--- config.mk ---
export PLATFORM = ihp-sg13g2
export DESIGN_NAME = mips_trace_tx
export DESIGN_NICKNAME = d
export VERILOG_FILES = /design/src/rtl/mips_trace_pkg.sv /design/src/rtl/trace_fifo.sv /design/src/rtl/mips_trace_tx.sv
export SDC_FILE = /design/constraint.sdc
export NUM_CORES = 1
export LEC_CHECK = 0
export BUFFER_PORTS_ARGS = -buffer_cell sg13g2_buf_4
export CAP_MARGIN = 20
export CORE_MARGIN = 30
export CORE_UTILIZATION = 50
export CTS_CLUSTER_DIAMETER = 200
export DETAILED_ROUTE_END_ITERATION = 8
export PLACE_DENSITY = 0.69
export SYNTH_ARGS = -nofsm -noshare
export SYNTH_HDL_FRONTEND = slang
export SYNTH_HIERARCHICAL = 1
export SYNTH_SLANG_ARGS = --single-unit
--- constraint.sdc ---
create_clock -name clk -period 3.1 [get_ports clk]
set_input_delay 0.62 -clock clk [delete_from_list [all_inputs] [get_ports clk]]
set_output_delay 0.62 -clock clk [all_outputs]
set_load 0.02 [all_outputs]
--- src/rtl/mips_trace_pkg.sv ---
`default_nettype none
// ============================================================================
// mips_trace_pkg : shared types and constants for the MIPS retirement trace
//                  serializer. Optional macro: MIPS_TRACE_CHECKSUM_EN.
// Revision       : 1.0 - initial release
// ============================================================================
package mips_trace_pkg;

    localparam logic [7:0] SYNC_BYTE = 8'hA5;

    // Bit positions within the FLAGS byte
    localparam int FLAG_WE  = 0;
    localparam int FLAG_OVF = 1;

    typedef enum logic [2:0] {
        IDLE  = 3'd0,
        HDR   = 3'd1,
        PC    = 3'd2,
        INSTR = 3'd3,
        FLAGS = 3'd4,
        ADDR  = 3'd5,
`ifdef MIPS_TRACE_CHECKSUM_EN
        WDATA = 3'd6,
        CSUM  = 3'd7
`else
        WDATA = 3'd6
`endif
    } state_t;

    typedef struct packed {
        logic [31:0] pc;
        logic [31:0] instr;
        logic        mem_we;
        logic [31:0] mem_addr;
        logic [31:0] mem_wd;
    } trace_rec_t;

    function automatic logic [7:0] msb_byte(input logic [31:0] w, input logic [1:0] idx);
        case (idx)
            2'd0:    return w[31:24];
            2'd1:    return w[23:16];
            2'd2:    return w[15:8];
            default: return w[7:0];
        endcase
    endfunction

endpackage
`default_nettype wire

--- src/rtl/trace_fifo.sv ---
`default_nettype none
// ============================================================================
// trace_fifo : record FIFO with combinational head read; full is a pure
//              function of stored occupancy so it ignores a same-edge pop.
// Revision   : 1.0 - initial release
// ============================================================================
module trace_fifo
    import mips_trace_pkg::*;
#(
    parameter int DEPTH = 8
) (
    input  logic                       clk,
    input  logic                       rst_n,
    input  logic                       push,
    input  trace_rec_t                 wdata,
    input  logic                       pop,
    output trace_rec_t                 rdata,
    output logic                       full,
    output logic                       empty,
    output logic [$clog2(DEPTH):0]     count
);
    localparam int AW = $clog2(DEPTH);

    trace_rec_t    mem [DEPTH];
    logic [AW:0]   wr_ptr;
    logic [AW:0]   rd_ptr;

    assign count = wr_ptr - rd_ptr;
    assign full  = (count == (AW+1)'(DEPTH));
    assign empty = (count == '0);
    assign rdata = mem[rd_ptr[AW-1:0]];

    always_ff @(posedge clk or negedge rst_n) begin
        if (!rst_n) begin
            wr_ptr <= '0;
            rd_ptr <= '0;
        end else begin
            if (push && !full)
                wr_ptr <= wr_ptr + 1'b1;
            if (pop && !empty)
                rd_ptr <= rd_ptr + 1'b1;
        end
    end

    always_ff @(posedge clk) begin
        if (push && !full)
            mem[wr_ptr[AW-1:0]] <= wdata;
    end

endmodule
`default_nettype wire

--- src/rtl/mips_trace_tx.sv ---
`default_nettype none
// ============================================================================
// mips_trace_tx : serializes retired-instruction records into a byte stream.
//                 Optional macro MIPS_TRACE_CHECKSUM_EN appends an XOR byte.
// Revision      : 1.0 - initial release
// ============================================================================
module mips_trace_tx
    import mips_trace_pkg::*;
#(
    parameter int DEPTH = 8
) (
    input  logic        clk,
    input  logic        rst_n,
    input  logic        trace_valid,
    input  logic [31:0] pc,
    input  logic [31:0] instr,
    input  logic        mem_we,
    input  logic [31:0] mem_addr,
    input  logic [31:0] mem_wd,
    output logic [7:0]  tx_data,
    output logic        tx_valid,
    input  logic        tx_ready,
    output logic [7:0]  drop_cnt,
    output logic        busy
);
    localparam int CW = $clog2(DEPTH) + 1;

    trace_rec_t      in_rec;
    trace_rec_t      head;
    logic            full;
    logic            empty;
    logic [CW-1:0]   count;
    logic            push;
    logic            pop;
    logic            drop;
    logic            xfer;
    logic            ovf;
    logic            body_done;
    logic            rec_done;
    logic [7:0]      flags;
    state_t          state;
    state_t          state_nx;
    logic [1:0]      bcnt;
    logic [1:0]      bcnt_nx;

    assign in_rec   = '{pc, instr, mem_we, mem_addr, mem_wd};
    assign push     = trace_valid && !full;
    assign drop     = trace_valid && full;
    assign tx_valid = (state != IDLE);
    assign xfer     = tx_valid && tx_ready;
    assign busy     = !empty || tx_valid;

    // The record being sent stays at the FIFO head until its last byte goes
    trace_fifo #(.DEPTH(DEPTH)) u_fifo (
        .clk   (clk),
        .rst_n (rst_n),
        .push  (push),
        .wdata (in_rec),
        .pop   (pop),
        .rdata (head),
        .full  (full),
        .empty (empty),
        .count (count)
    );

    always_comb begin
        flags           = 8'h00;
        flags[FLAG_OVF] = ovf;
        flags[FLAG_WE]  = head.mem_we;
    end

    always_ff @(posedge clk or negedge rst_n) begin
        if (!rst_n) begin
            state    <= IDLE;
            bcnt     <= 2'd0;
            ovf      <= 1'b0;
            drop_cnt <= 8'h00;
        end else begin
            state <= state_nx;
            bcnt  <= bcnt_nx;
            if (drop) begin
                ovf <= 1'b1;
                if (drop_cnt != 8'hFF)
                    drop_cnt <= drop_cnt + 8'd1;
            end else if (xfer && state == FLAGS) begin
                ovf <= 1'b0;
            end
        end
    end

`ifdef MIPS_TRACE_CHECKSUM_EN
    logic [7:0] csum;

    always_ff @(posedge clk or negedge rst_n) begin
        if (!rst_n)
            csum <= 8'h00;
        else if (xfer)
            csum <= (state == HDR) ? SYNC_BYTE : (csum ^ tx_data);
    end
`endif

    always_comb begin
        state_nx  = state;
        bcnt_nx   = bcnt;
        tx_data   = 8'h00;
        body_done = 1'b0;
        rec_done  = 1'b0;
        pop       = 1'b0;
        case (state)
            IDLE: begin
                bcnt_nx = 2'd0;
                if (!empty)
                    state_nx = HDR;
            end
            HDR: begin
                tx_data = SYNC_BYTE;
                if (xfer)
                    state_nx = PC;
            end
            PC: begin
                tx_data = msb_byte(head.pc, bcnt);
                if (xfer) begin
                    bcnt_nx = bcnt + 2'd1;
                    if (bcnt == 2'd3)
                        state_nx = INSTR;
                end
            end
            INSTR: begin
                tx_data = msb_byte(head.instr, bcnt);
                if (xfer) begin
                    bcnt_nx = bcnt + 2'd1;
                    if (bcnt == 2'd3)
                        state_nx = FLAGS;
                end
            end
            FLAGS: begin
                tx_data = flags;
                if (xfer) begin
                    if (head.mem_we)
                        state_nx = ADDR;
                    else
                        body_done = 1'b1;
                end
            end
            ADDR: begin
                tx_data = msb_byte(head.mem_addr, bcnt);
                if (xfer) begin
                    bcnt_nx = bcnt + 2'd1;
                    if (bcnt == 2'd3)
                        state_nx = WDATA;
                end
            end
            WDATA: begin
                tx_data = msb_byte(head.mem_wd, bcnt);
                if (xfer) begin
                    bcnt_nx = bcnt + 2'd1;
                    if (bcnt == 2'd3)
                        body_done = 1'b1;
                end
            end
`ifdef MIPS_TRACE_CHECKSUM_EN
            CSUM: begin
                tx_data = csum;
                if (xfer)
                    rec_done = 1'b1;
            end
`endif
            default: state_nx = IDLE;
        endcase

`ifdef MIPS_TRACE_CHECKSUM_EN
        if (body_done)
            state_nx = CSUM;
`else
        rec_done = body_done;
`endif

        // Another record behind the head means the next header follows directly
        if (rec_done) begin
            pop      = 1'b1;
            state_nx = (count > CW'(1)) ? HDR : IDLE;
        end
    end

endmodule
`default_nettype wire

==> summary.md, run 1 <==
| Metric | Value |
|---|---|
| Status | `complete, but fails checks` |
| Failing checks | `fanout limit` |
| H-Tree Depth | `5` |
| Largest family of logic cells by synthesized area | `multiplexers` |
| Boundary Pins | `about 150` |
| Clk root buf | `buf_16` |
| Nets | `~4,500` |
| Fin cells | `approximately 4,400` |
| Crit-path max cell delay | `between 0.2 and 0.3 ns` |
| XOR/XNOR share of the synthesized area | `0.00306` |
| Total core area | `around 180,000 um^2` |
| Top-count cell post-synth | `mux2_1` |
| Tapcells | `0` |
| DRT iter0 DRCs | `approximately 940` |
| Synth top area share | `0.572` |
| Compound-gate portion of the synthesized area | `0.00569` |
| CTS Hold Buffers Added | `0` |
| Final Max Slew Viols | `0` |
| WS Path Type | `reg2out` |
| Final Hold Slack | `0.291 ns` |
| Synth cell types | `38` |
| Mapped Cells | `between 3,000 and 4,000` |
| DP HPWL | `121,000 um` |
| Hold Crit Start | `drop_cnt[3]` |
| Final setup TNS | `0 ns` |
| Sequential element share of the synthesized area | `0.572` |
| Critical-path top delay cell | `mux4_1` |
| DRC | `0` |
| Die area | `235,000 um^2` |
| Die H | `slightly below 500 um` |
| Ratio of cells with drive above 1 in the final layout | `0.114` |
| Hold Path End | `drop_cnt[3]` |
| Die width | `around 480 um` |
| Min-delay worst type | `reg2reg` |
| VDD IR-drop max | `about 14 mV` |
| Num CTS Buffers | `roughly 180` |
| Depth of the most critical reg-to-reg path | `10` |
| CP cell instances | `buf_16, buf_4, buf_4, buf_2, mux4_1, mux2_1, mux4_1, a21oi_1, o21ai_1, buf_4` |
| P&R area growth vs syn | `18.9%` |
| Cell mode on critical path | `buf_4` |
| Starting Density | `0.502` |
| Headroom to the max-slew limit | `0.702` |
| Congestion Overflow GR | `0` |
| Clock net sink count | `~1,100` |
| Total power | `roughly 0.055 W` |
| Row Count | `roughly 110` |
| Critical Path RT | `2.48 ns` |
| Clock transition at path regs | `0.02 ns` |
| Final hold vios | `0` |
| Yosys reg bits | `about 1,100` |
| Pin count of the biggest net entering global routing | `17` |
| WL/cell | `36.9 um` |
| Max Clk Rate | `approximately 0.35 GHz` |
| Synth top cells by count | `mux2_1 (1,164), dfrbpq_1 (1,054), mux4_1 (288)` |
| Mux cell area share after synthesis | `0.356` |
| Leakage Power | `5410 nW` |
| Vias in the first global route | `around 30,000` |
| Clock skew | `~0.012 ns` |
| Avg Inst Size Synth | `just under 30 um^2` |
| Max-cap violation count | `0` |
| Ys Warns | `4` |
| Pwr Density | `around 510 nW/um^2` |
| Drt via density | `roughly 6.0` |
| Simple-gate area share of the yosys netlist | `0.0105` |
| CP Launch Type | `flip-flop` |
| Slew @ Worst Pin | `0.746 ns` |
| Data arrival, critical path | `around 2.3 ns` |
| R2R Setup Slk | `between 0.3 and 0.4 ns` |
| PortBufs | `150` |
| Placed cells | `~4,200` |
| Final ANT Viol Nets | `0` |
| Final min period | `between 2 and 3 ns` |
| Ranking of synthesized cells by area | `dfrbpq_1 (57%), mux2_1 (23%), mux4_1 (12%)` |
| RSZ-0062 raised after global routing | `true` |
| Origin of the critical flop-to-flop path | `u_fifo/rd_ptr[1]` |
| Routed Wire Length | `163,000 um` |
| Synth Flop Type | `dfrbpq_1` |
| Most area-hungry cell type in the Yosys netlist | `dfrbpq_1` |
| Hold depth | `1` |
| DR pass1 iterations | `4` |
| Period utilisation layout | `0.933` |
| Max-fanout violation count | `1` |
| Antenna violations before repair | `0` |
| Synthesized area | `approximately 90,000 um^2` |
| First-pass GRT wire length | `between 200,000 and 250,000 um` |
| Largest fanout on the critical path | `8` |
| Crit end category | `output pin` |
| All-layer global routing usage | `0.0885` |
| FF-to-FF End | `u_fifo/mem[2][2]` |
| Skew-Pair Late Insertion Delay | `between 0.4 and 0.5 ns` |
| TritonCTS clock tree | `built` |
| Vias | `~26,000` |
| N_diodes | `0` |
| GP Congestion | `between 0.4 and 0.5` |
| Clock tree buffer depth | `4` |
| Final setup viols | `0` |
[kinds of logic after synthesis]
family          count (synthesis)
other cells                     1
mux                          1452
compound gates                 52
xor+xnor                       19
buf+inv                       356
simple gates                  101
flops                        1054
[flip-flops by register name, indices dropped and copies added (netlist names)]
register and cells:
u_fifo/wr_ptr 4, bcnt 2, u_fifo/rd_ptr 4, state 3, drop_cnt 8, u_fifo/mem 1032, ovf 1
[cell usage in the layout (no fill, tap or decap), types with 2 or more instances in the layout]
master,count
dfrbpq_2,2
and2_1,3
buf_16,189
inv_1,6
xnor2_1,10
nand2b_1,11
buf_8,34
nor3_1,4
nand4_1,7
a221oi_1,2
buf_4,181
buf_1,207
a22oi_1,9
nor2b_1,17
inv_2,2
nand3b_1,3
and3_1,3
xor2_1,9
a21oi_1,18
inv_4,2
nand3_1,13
mux4_1,288
a21o_1,4
buf_2,83
o21ai_1,19
nand2b_2,2
mux2_1,1163
dfrbpq_1,1052
tiehi,1032
nand2_1,18
nor2_1,11
[metal layers]
layer | track usage | vias to the layer above | routed length (um)
Metal1 | - | 14092 | -
Metal2 | 0.207 | 12154 | 85900
Metal3 | 0.151 | 144 | 75900
Metal4 | 0.000456 | 8 | 1070
Metal5 | 0 | - | 39
[through the flow]
stage                     worst slack, ns  area (um^2)   util
after floorplan                     0.877        97700      -
after global placement              0.135        98500  0.548
after detailed placement           0.0823        98500  0.548
after CTS                         -0.0171       107000  0.596
after global routing              -0.0380       107000  0.597
final                               0.208       107000  0.597
[worst max-delay path: cells and delay by family, from the launching register on]
| kind | cells | cell delay [ns] |
|---|---|---|
| buf+inv | 5 | 0.78 |
| mux | 3 | 0.53 |
| compound gates | 2 | 0.34 |
| flops | 1 | 0.20 |
[worst max path at each step]
stage	start	to	slack [ns]	cells past startpoint
after floorplan	u_fifo/rd_ptr[0]	tx_data[3]	0.88	9
after global placement	u_fifo/rd_ptr[0]	tx_data[5]	0.13	10
after detailed placement	u_fifo/rd_ptr[0]	tx_data[2]	0.08	8
after CTS	u_fifo/rd_ptr[0]	tx_data[2]	-0.02	11
after global routing	u_fifo/rd_ptr[0]	tx_data[1]	-0.04	11
final	u_fifo/rd_ptr[0]	tx_data[5]	0.21	10
[cell type report]
class	count	area, um^2
timing repair buffer	509	5870
sequential	1054	51600
clock inverter	1	7.26
tie	1032	7490
fill	8285	72300
inverter	9	61.7
clock buffer	185	8390
multi-input combinational	1624	33800
[repair_timing]
action | 4_1_cts | 5_1_grt
setup buffers | 3 | 0
hold endpoints to repair | 0 | 0
gates resized for setup | 24 | 44
pin swaps | 5 | 6
endpoints found under the setup margin | 8 | 8
[where the power goes]
part | internal, W | switching, W
clock | 0.00868 | 0.00425
sequential | 0.0277 | 0.00240
combinational | 0.00795 | 0.00417
(Power assumes the default switching activity.)
==> run 2, diff against run 1 <==
--- a/config.mk
+++ b/config.mk
@@ -5,7 +5,7 @@
 export SDC_FILE = /design/constraint.sdc
 export NUM_CORES = 1
 export LEC_CHECK = 0
-export BUFFER_PORTS_ARGS = -buffer_cell sg13g2_buf_4
+export BUFFER_PORTS_ARGS = -buffer_cell sg13g2_buf_2
 export CAP_MARGIN = 20
 export CORE_MARGIN = 30
 export CORE_UTILIZATION = 50
==> run 2 against run 1 <==
The flow still finishes with violations (fanout limit). Sequential share of layout area grew 0.43 points. First-iteration DRC count shrank 0.21%. Clock skew shrank 0.0019 ns. Design area shrank 0.87%. Core utilization shrank 0.52 points. Worst setup slack lost 0.017 ns. Combinational power is essentially flat. Clock power is essentially flat. Count of clock-buffer cells in the layout is the same. Routed wire length shrank 1.4%. Register-to-register slack lost 0.05 ns. Critical path type unchanged. Largest cell class unchanged.
==> summary.md, run 2 (synthesized netlist as in run 1, its figures left out) <==
| Metric | Value |
|---|---|
| Status | `complete, but fails checks` |
| Failing checks | `fanout limit` |
| CTS Hold Buffers Added | `0` |
| DRT iter0 DRCs | `around 940` |
| Clock transition at path regs | `about 0.03 ns` |
| Sw power | `0.0107 W` |
| Metal3 wire length | `~74,000 um` |
| Sw Share | `0.196` |
| Period utilisation layout | `0.938` |
| Slew @ Worst Pin | `0.584 ns` |
| Final Hold Slack | `between 0.3 and 0.4 ns` |
| Skew-Pair Late Insertion Delay | `about 0.41 ns` |
| H-Tree Depth | `5` |
| Final min period | `2.91 ns` |
| VDD IR-drop max | `between 9 and 10 mV` |
| Fin cells | `about 4,400` |
| Critical Path RT | `~2.5 ns` |
| Metal4 WL post-DR | `around 1300 um` |
| Die area | `approximately 240,000 um^2` |
| PortBufs | `150` |
| Seq pwr share | `0.547` |
| Clock skew | `around 0.010 ns` |
| Tapcells | `0` |
| WL/cell | `approximately 36 um` |
| Combinational share of power | `0.218` |
| Int Pwr | `~0.044 W` |
| Crit end category | `output pin` |
| Vias | `about 26,000` |
| CP cell instances | `buf_8, buf_2, buf_4, mux4_1, mux2_2, mux4_1, nand2b_2, a22oi_1, o21ai_1, buf_2` |
| Critical path startpoint | `u_fifo/rd_ptr[0]` |
| Die width | `around 480 um` |
| N_diodes | `0` |
| Total core area | `around 180,000 um^2` |
| Vias in the first global route | `29,733` |
| Headroom to the max-slew limit | `0.767` |
| Crit path capture | `tx_data[7]` |
| Leakage Power | `about 5400 nW` |
| Clk root buf | `buf_16` |
| CP Launch Type | `flip-flop` |
| Congestion Overflow GR | `0` |
| Hold Crit Start | `u_fifo/rd_ptr[3]` |
| Max-cap violation count | `0` |
| Placed cells | `around 4,200` |
| Nets | `between 4,000 and 5,000` |
| TritonCTS clock tree | `built` |
| # fillers | `a little over 8,000` |
| Antenna violations before repair | `0` |
| Num CTS Buffers | `181` |
| Clock tree buffer depth | `4` |
| GP Congestion | `0.493` |
| Final Max Slew Viols | `0` |
| Most common cell after layout, fill and taps aside | `mux2_1` |
| Clock net sink count | `1,054` |
| Total power | `around 0.055 W` |
| Row Count | `112` |
| Ratio of cells with drive above 1 in the final layout | `0.106` |
| Min-delay worst type | `reg2reg` |
| All-layer global routing usage | `0.0871` |
| RSZ-0062 raised after global routing | `true` |
| FF-to-FF End | `u_fifo/mem[1][50]` |
| Max Clk Rate | `between 0.3 and 0.4 GHz` |
| Final hold vios | `0` |
| Origin of the critical flop-to-flop path | `u_fifo/rd_ptr[1]` |
| Crit-path max cell delay | `0.26 ns` |
| Final ANT Viol Nets | `0` |
| R2R Setup Slk | `approximately 0.33 ns` |
| DRC | `0` |
| Critical-path top delay cell | `mux4_1` |
| First-pass GRT wire length | `237,000 um` |
| Max-fanout violation count | `1` |
| Largest fanout on the critical path | `7` |
| Starting Density | `0.502` |
| Depth of the most critical reg-to-reg path | `12` |
| Metal2 Wirelength | `approximately 85,000 um` |
| DP HPWL | `around 120,000 um` |
| DR pass1 iterations | `6` |
| Final setup TNS | `0 ns` |
| Drt via density | `about 6.0` |
| Die H | `around 480 um` |
| Routed Wire Length | `around 160,000 um` |
| Data arrival, critical path | `roughly 2.3 ns` |
| Commonest cells after routing, fill and taps aside | `mux2_1 (1,162), dfrbpq_1 (1,051), tiehi (1,032)` |
| Max reg flops | `roughly 1,000` |
| Pin count of the biggest net entering global routing | `17` |
| Clock share of power | `0.235` |
| Pwr Density | `516 nW/um^2` |
| WS Path Type | `reg2out` |
| Boundary Pins | `about 150` |
| Final setup viols | `0` |
| P&R area growth vs syn | `17.9%` |
## run 2: changes by cell type in the layout (fill, tap and decap cells not counted), sizes merged
cell	change
buf	+13
## run 2: repair_timing
action                                  4_1_cts  5_1_grt
setup buffers                                 2        2
endpoints found under the setup margin        8        8
gates cloned                                  0        0
resized for setup                            36       48
pin swaps                                     4        5
## run 2: worst max-delay path, delay by kind of cell (launching register included)
kind | cells | cell delay, ns
mux | 3 | 0.67
buf+inv | 4 | 0.51
simple gates | 1 | 0.17
compound gates | 2 | 0.31
flops | 1 | 0.22
## run 2: per-stage QoR
step | area, um^2 | setup WS [ns] | utilization
global route | 106000 | -0.0205 | 0.592
finish | 106000 | 0.191 | 0.592
global placement | 97500 | 0.193 | 0.543
detailed placement | 97500 | 0.149 | 0.543
floorplan | 97700 | 0.877 | -
CTS | 106000 | 0.00103 | 0.590
## run 2: worst min path at each step
stage	endpoint	cells after the start
floorplan	ovf	2
global placement	u_fifo/rd_ptr[3]	1
detailed placement	u_fifo/rd_ptr[3]	1
CTS	u_fifo/rd_ptr[3]	1
global route	drop_cnt[6]	1
finish	u_fifo/rd_ptr[3]	1
## run 2: final cells by class
type                            count  area [um^2]  share of cell area
Clock inverter                      1         7.26           0.0000682
Clock buffer                      185         8390              0.0789
Multi-Input combinational cell   1624        33800               0.318
Inverter                            9         61.7            0.000580
Tie cell                         1032         7490              0.0704
Sequential cell                  1054        51600               0.486
Timing Repair Buffer              522         4920              0.0463
## run 2: per-layer routing
metal   share of wire  vias to the layer above  track usage
Metal5              0                        -     0.000114
Metal2           0.53                    12066        0.206
Metal4         0.0084                        0     0.000298
Metal3           0.46                      202        0.147
Metal1              -                    14140            -
## run 2: power by group through the flow
stage | Sequential (W) | Combinational (W) | Clock (W)
after floorplan | 0.0292 | 0.0102 | 0
after global placement | 0.0301 | 0.0117 | 0
after detailed placement | 0.0302 | 0.0119 | 0
after CTS | 0.0301 | 0.0120 | 0.0130
after global routing | 0.0306 | 0.0129 | 0.0135
final | 0.0300 | 0.0120 | 0.0129
==> run 3, diff against run 2 <==
--- a/config.mk
+++ b/config.mk
@@ -8,10 +8,11 @@
 export BUFFER_PORTS_ARGS = -buffer_cell sg13g2_buf_2
 export CAP_MARGIN = 20
 export CORE_MARGIN = 30
-export CORE_UTILIZATION = 50
+export CORE_UTILIZATION = 62
 export CTS_CLUSTER_DIAMETER = 200
 export DETAILED_ROUTE_END_ITERATION = 8
-export PLACE_DENSITY = 0.69
+export PLACE_DENSITY = 0.83
+export SETUP_SLACK_MARGIN = 0.4
 export SYNTH_ARGS = -nofsm -noshare
 export SYNTH_HDL_FRONTEND = slang
 export SYNTH_HIERARCHICAL = 1
==> run 3 against run 2 <==
The run still ends with fanout limit unresolved. Worst hold slack got worse by 0.0028 ns. Register-to-register slack improved by 0.22 ns. Power rose by 1.0%. Via count rose by 3.2%. Design area rose by 0.88%. Core utilization rose by 15 points. Flip-flop and latch count did not move. Routed wire length barely moved. Largest cell class unchanged.
==> summary.md, run 3 (synthesized netlist as in run 1, its figures left out) <==
| Metric | Value |
|---|---|
| Final setup viols | `0` |
| N_diodes | `0` |
| Critical-path top delay cell | `mux4_1` |
| Max Clk Rate | `roughly 0.34 GHz` |
| Crit end category | `output pin` |
| Max-cap violation count | `0` |
| P&R area growth vs syn | `18.9%` |
| Die area | `between 150,000 and 200,000 um^2` |
| Origin of the critical flop-to-flop path | `u_fifo/rd_ptr[1]` |
| Failing checks | `fanout limit` |
| Clk root buf | `buf_16` |
| Total core area | `approximately 140,000 um^2` |
| Vias in the first global route | `30,390` |
| CTS Hold Buffers Added | `0` |
| Nets | `4,569` |
| Status | `complete, but fails checks` |
| CP cell instances | `buf_16, buf_4, buf_16, buf_4, mux4_1, mux2_1, mux4_1, a22oi_1, o21ai_1, buf_2` |
| All-layer global routing usage | `0.105` |
| Critical Path RT | `~2.5 ns` |
| CP top delay family | `multiplexers` |
| Ratio of cells with drive above 1 in the final layout | `0.121` |
| Max reg flops | `between 1,000 and 1,500` |
| Final min period | `2.91 ns` |
| Final Max Slew Viols | `0` |
| Die width | `between 400 and 500 um` |
| Pin count of the biggest net entering global routing | `17` |
| Final ANT Viol Nets | `0` |
| # fillers | `around 5,000` |
| Congestion Overflow GR | `0` |
| Data arrival, critical path | `between 2 and 2.5 ns` |
| Max-fanout violation count | `1` |
| Vias | `about 27,000` |
| DP HPWL | `118,000 um` |
| Num CTS Buffers | `between 150 and 200` |
| WP buf/inv | `5` |
| Period utilisation layout | `0.938` |
| PortBufs | `150` |
| Die H | `about 440 um` |
| Commonest cells after routing, fill and taps aside | `mux2_1 (1,162), dfrbpq_1 (1,051), tiehi (1,032)` |
| Clock tree buffer depth | `4` |
| DRC | `0` |
| Reg area | `about 52,000 um^2` |
| H-Tree Depth | `5` |
| Clock transition at path regs | `~0.02 ns` |
| Min-delay worst type | `reg2reg` |
| Largest fanout on the critical path | `7` |
| WS Path Type | `reg2out` |
| Hold Crit Start | `drop_cnt[2]` |
| First-pass GRT wire length | `about 240,000 um` |
| Antenna violations before repair | `0` |
| Final Hold Slack | `slightly above 0.3 ns` |
| Most common cell after layout, fill and taps aside | `mux2_1` |
| Routed Wire Length | `approximately 160,000 um` |
| WL/cell | `approximately 36 um` |
| GP Congestion | `0.501` |
| Slew @ Worst Pin | `about 0.7 ns` |
| Multi-input logic area | `33,900 um^2` |
| Finished Cell Area | `about 110,000 um^2` |
| FF-to-FF End | `u_fifo/mem[2][106]` |
| Crit-path max cell delay | `0.26 ns` |
| TritonCTS clock tree | `built` |
| Leakage Power | `between 3000 and 4000 nW` |
| CP Launch Type | `flip-flop` |
| Boundary Pins | `between 150 and 200` |
| Tapcells | `0` |
| DR pass1 iterations | `5` |
| Levels on crit path | `10` |
| Depth of the most critical reg-to-reg path | `10` |
| R2R Setup Slk | `approximately 0.55 ns` |
| Clock net sink count | `approximately 1,100` |
| RSZ-0062 raised after global routing | `true` |
| Headroom to the max-slew limit | `0.724` |
| DP Area | `97,800 um^2` |
| VDD IR-drop max | `12.5 mV` |
| Starting Density | `0.626` |
| Pwr Density | `roughly 520 nW/um^2` |
| DRT iter0 DRCs | `1,201` |
| Final hold vios | `0` |
| Critical path startpoint | `u_fifo/rd_ptr[0]` |
| Drt via density | `approximately 6.1` |
| Row Count | `100` |
| Clock skew | `about 0.013 ns` |
| Crit path capture | `tx_data[7]` |
| Skew-Pair Late Insertion Delay | `just over 0.4 ns` |
==> run 3: changes by cell type in the layout (fill, tap and decap cells not counted), sizes merged <==
cell	previous run	this run
buf	707	719
==> run 3: report_power, final <==
part	switching (W)	internal [W]	total [W]
combinational	0.00433	0.00801	0.0123
sequential	0.00255	0.0277	0.0302
clock	0.00417	0.00868	0.0129
total	0.0111	0.0444	0.0554
==> run 3: what timing repair did <==
action,CTS,global route
endpoints found under the hold margin,0,0
gates resized for setup,114,26
setup buffers,10,5
pin swaps,10,11
endpoints found under the setup margin,60,103
==> run 3: layout make-up <==
| cell class | instances | share of cell area |
|---|---|---|
| sequential | 1054 | 0.481 |
| tie | 1032 | 0.0698 |
| multi-input combinational | 1624 | 0.315 |
| timing repair buffer | 534 | 0.0546 |
| clock inverter | 1 | 0.0000676 |
| clock buffer | 185 | 0.0782 |
| inverter | 9 | 0.000575 |
==> run 3: routing by layer <==
| layer | track usage | wire, um |
|---|---|---|
| Metal5 | 0 | 0 |
| Metal2 | 0.255 | 86700 |
| Metal4 | 0.00130 | 2460 |
| Metal3 | 0.170 | 71300 |
==> run 3: worst reg2reg max path: stages (launching register included) <==
cell and delay [ns]:
dfrbpq_2 0.26, buf_16 0.13, buf_8 0.10, xor2_1 0.19, or4_1 0.18, inv_4 0.06
nor2b_1 0.18, nand4_1 0.63, buf_1 0.32, buf_2 0.22, mux2_1 0.17
==> run 3: how the worst min path moves through the flow <==
stage	to	slack (ns)	cells past startpoint
3_5_place_dp	drop_cnt[2]	0.30	1
2_1_floorplan	ovf	0.28	2
5_1_grt	drop_cnt[3]	0.32	1
4_1_cts	drop_cnt[2]	0.30	1
3_3_place_gp	drop_cnt[3]	0.28	1
6_report	drop_cnt[2]	0.30	1
==> run 3: metrics by stage <==
step	total power (W)	instances	TNS (ns)	setup WS (ns)	utilization
after floorplan	0.0394	4066	0	0.877	-
after global placement	0.0417	4238	0	0.277	0.679
after detailed placement	0.0422	4238	0	0.247	0.679
after CTS	0.0554	4434	0	0.103	0.743
after global routing	0.0572	4439	-0.0299	-0.0299	0.745
final	0.0554	4439	0	0.193	0.745
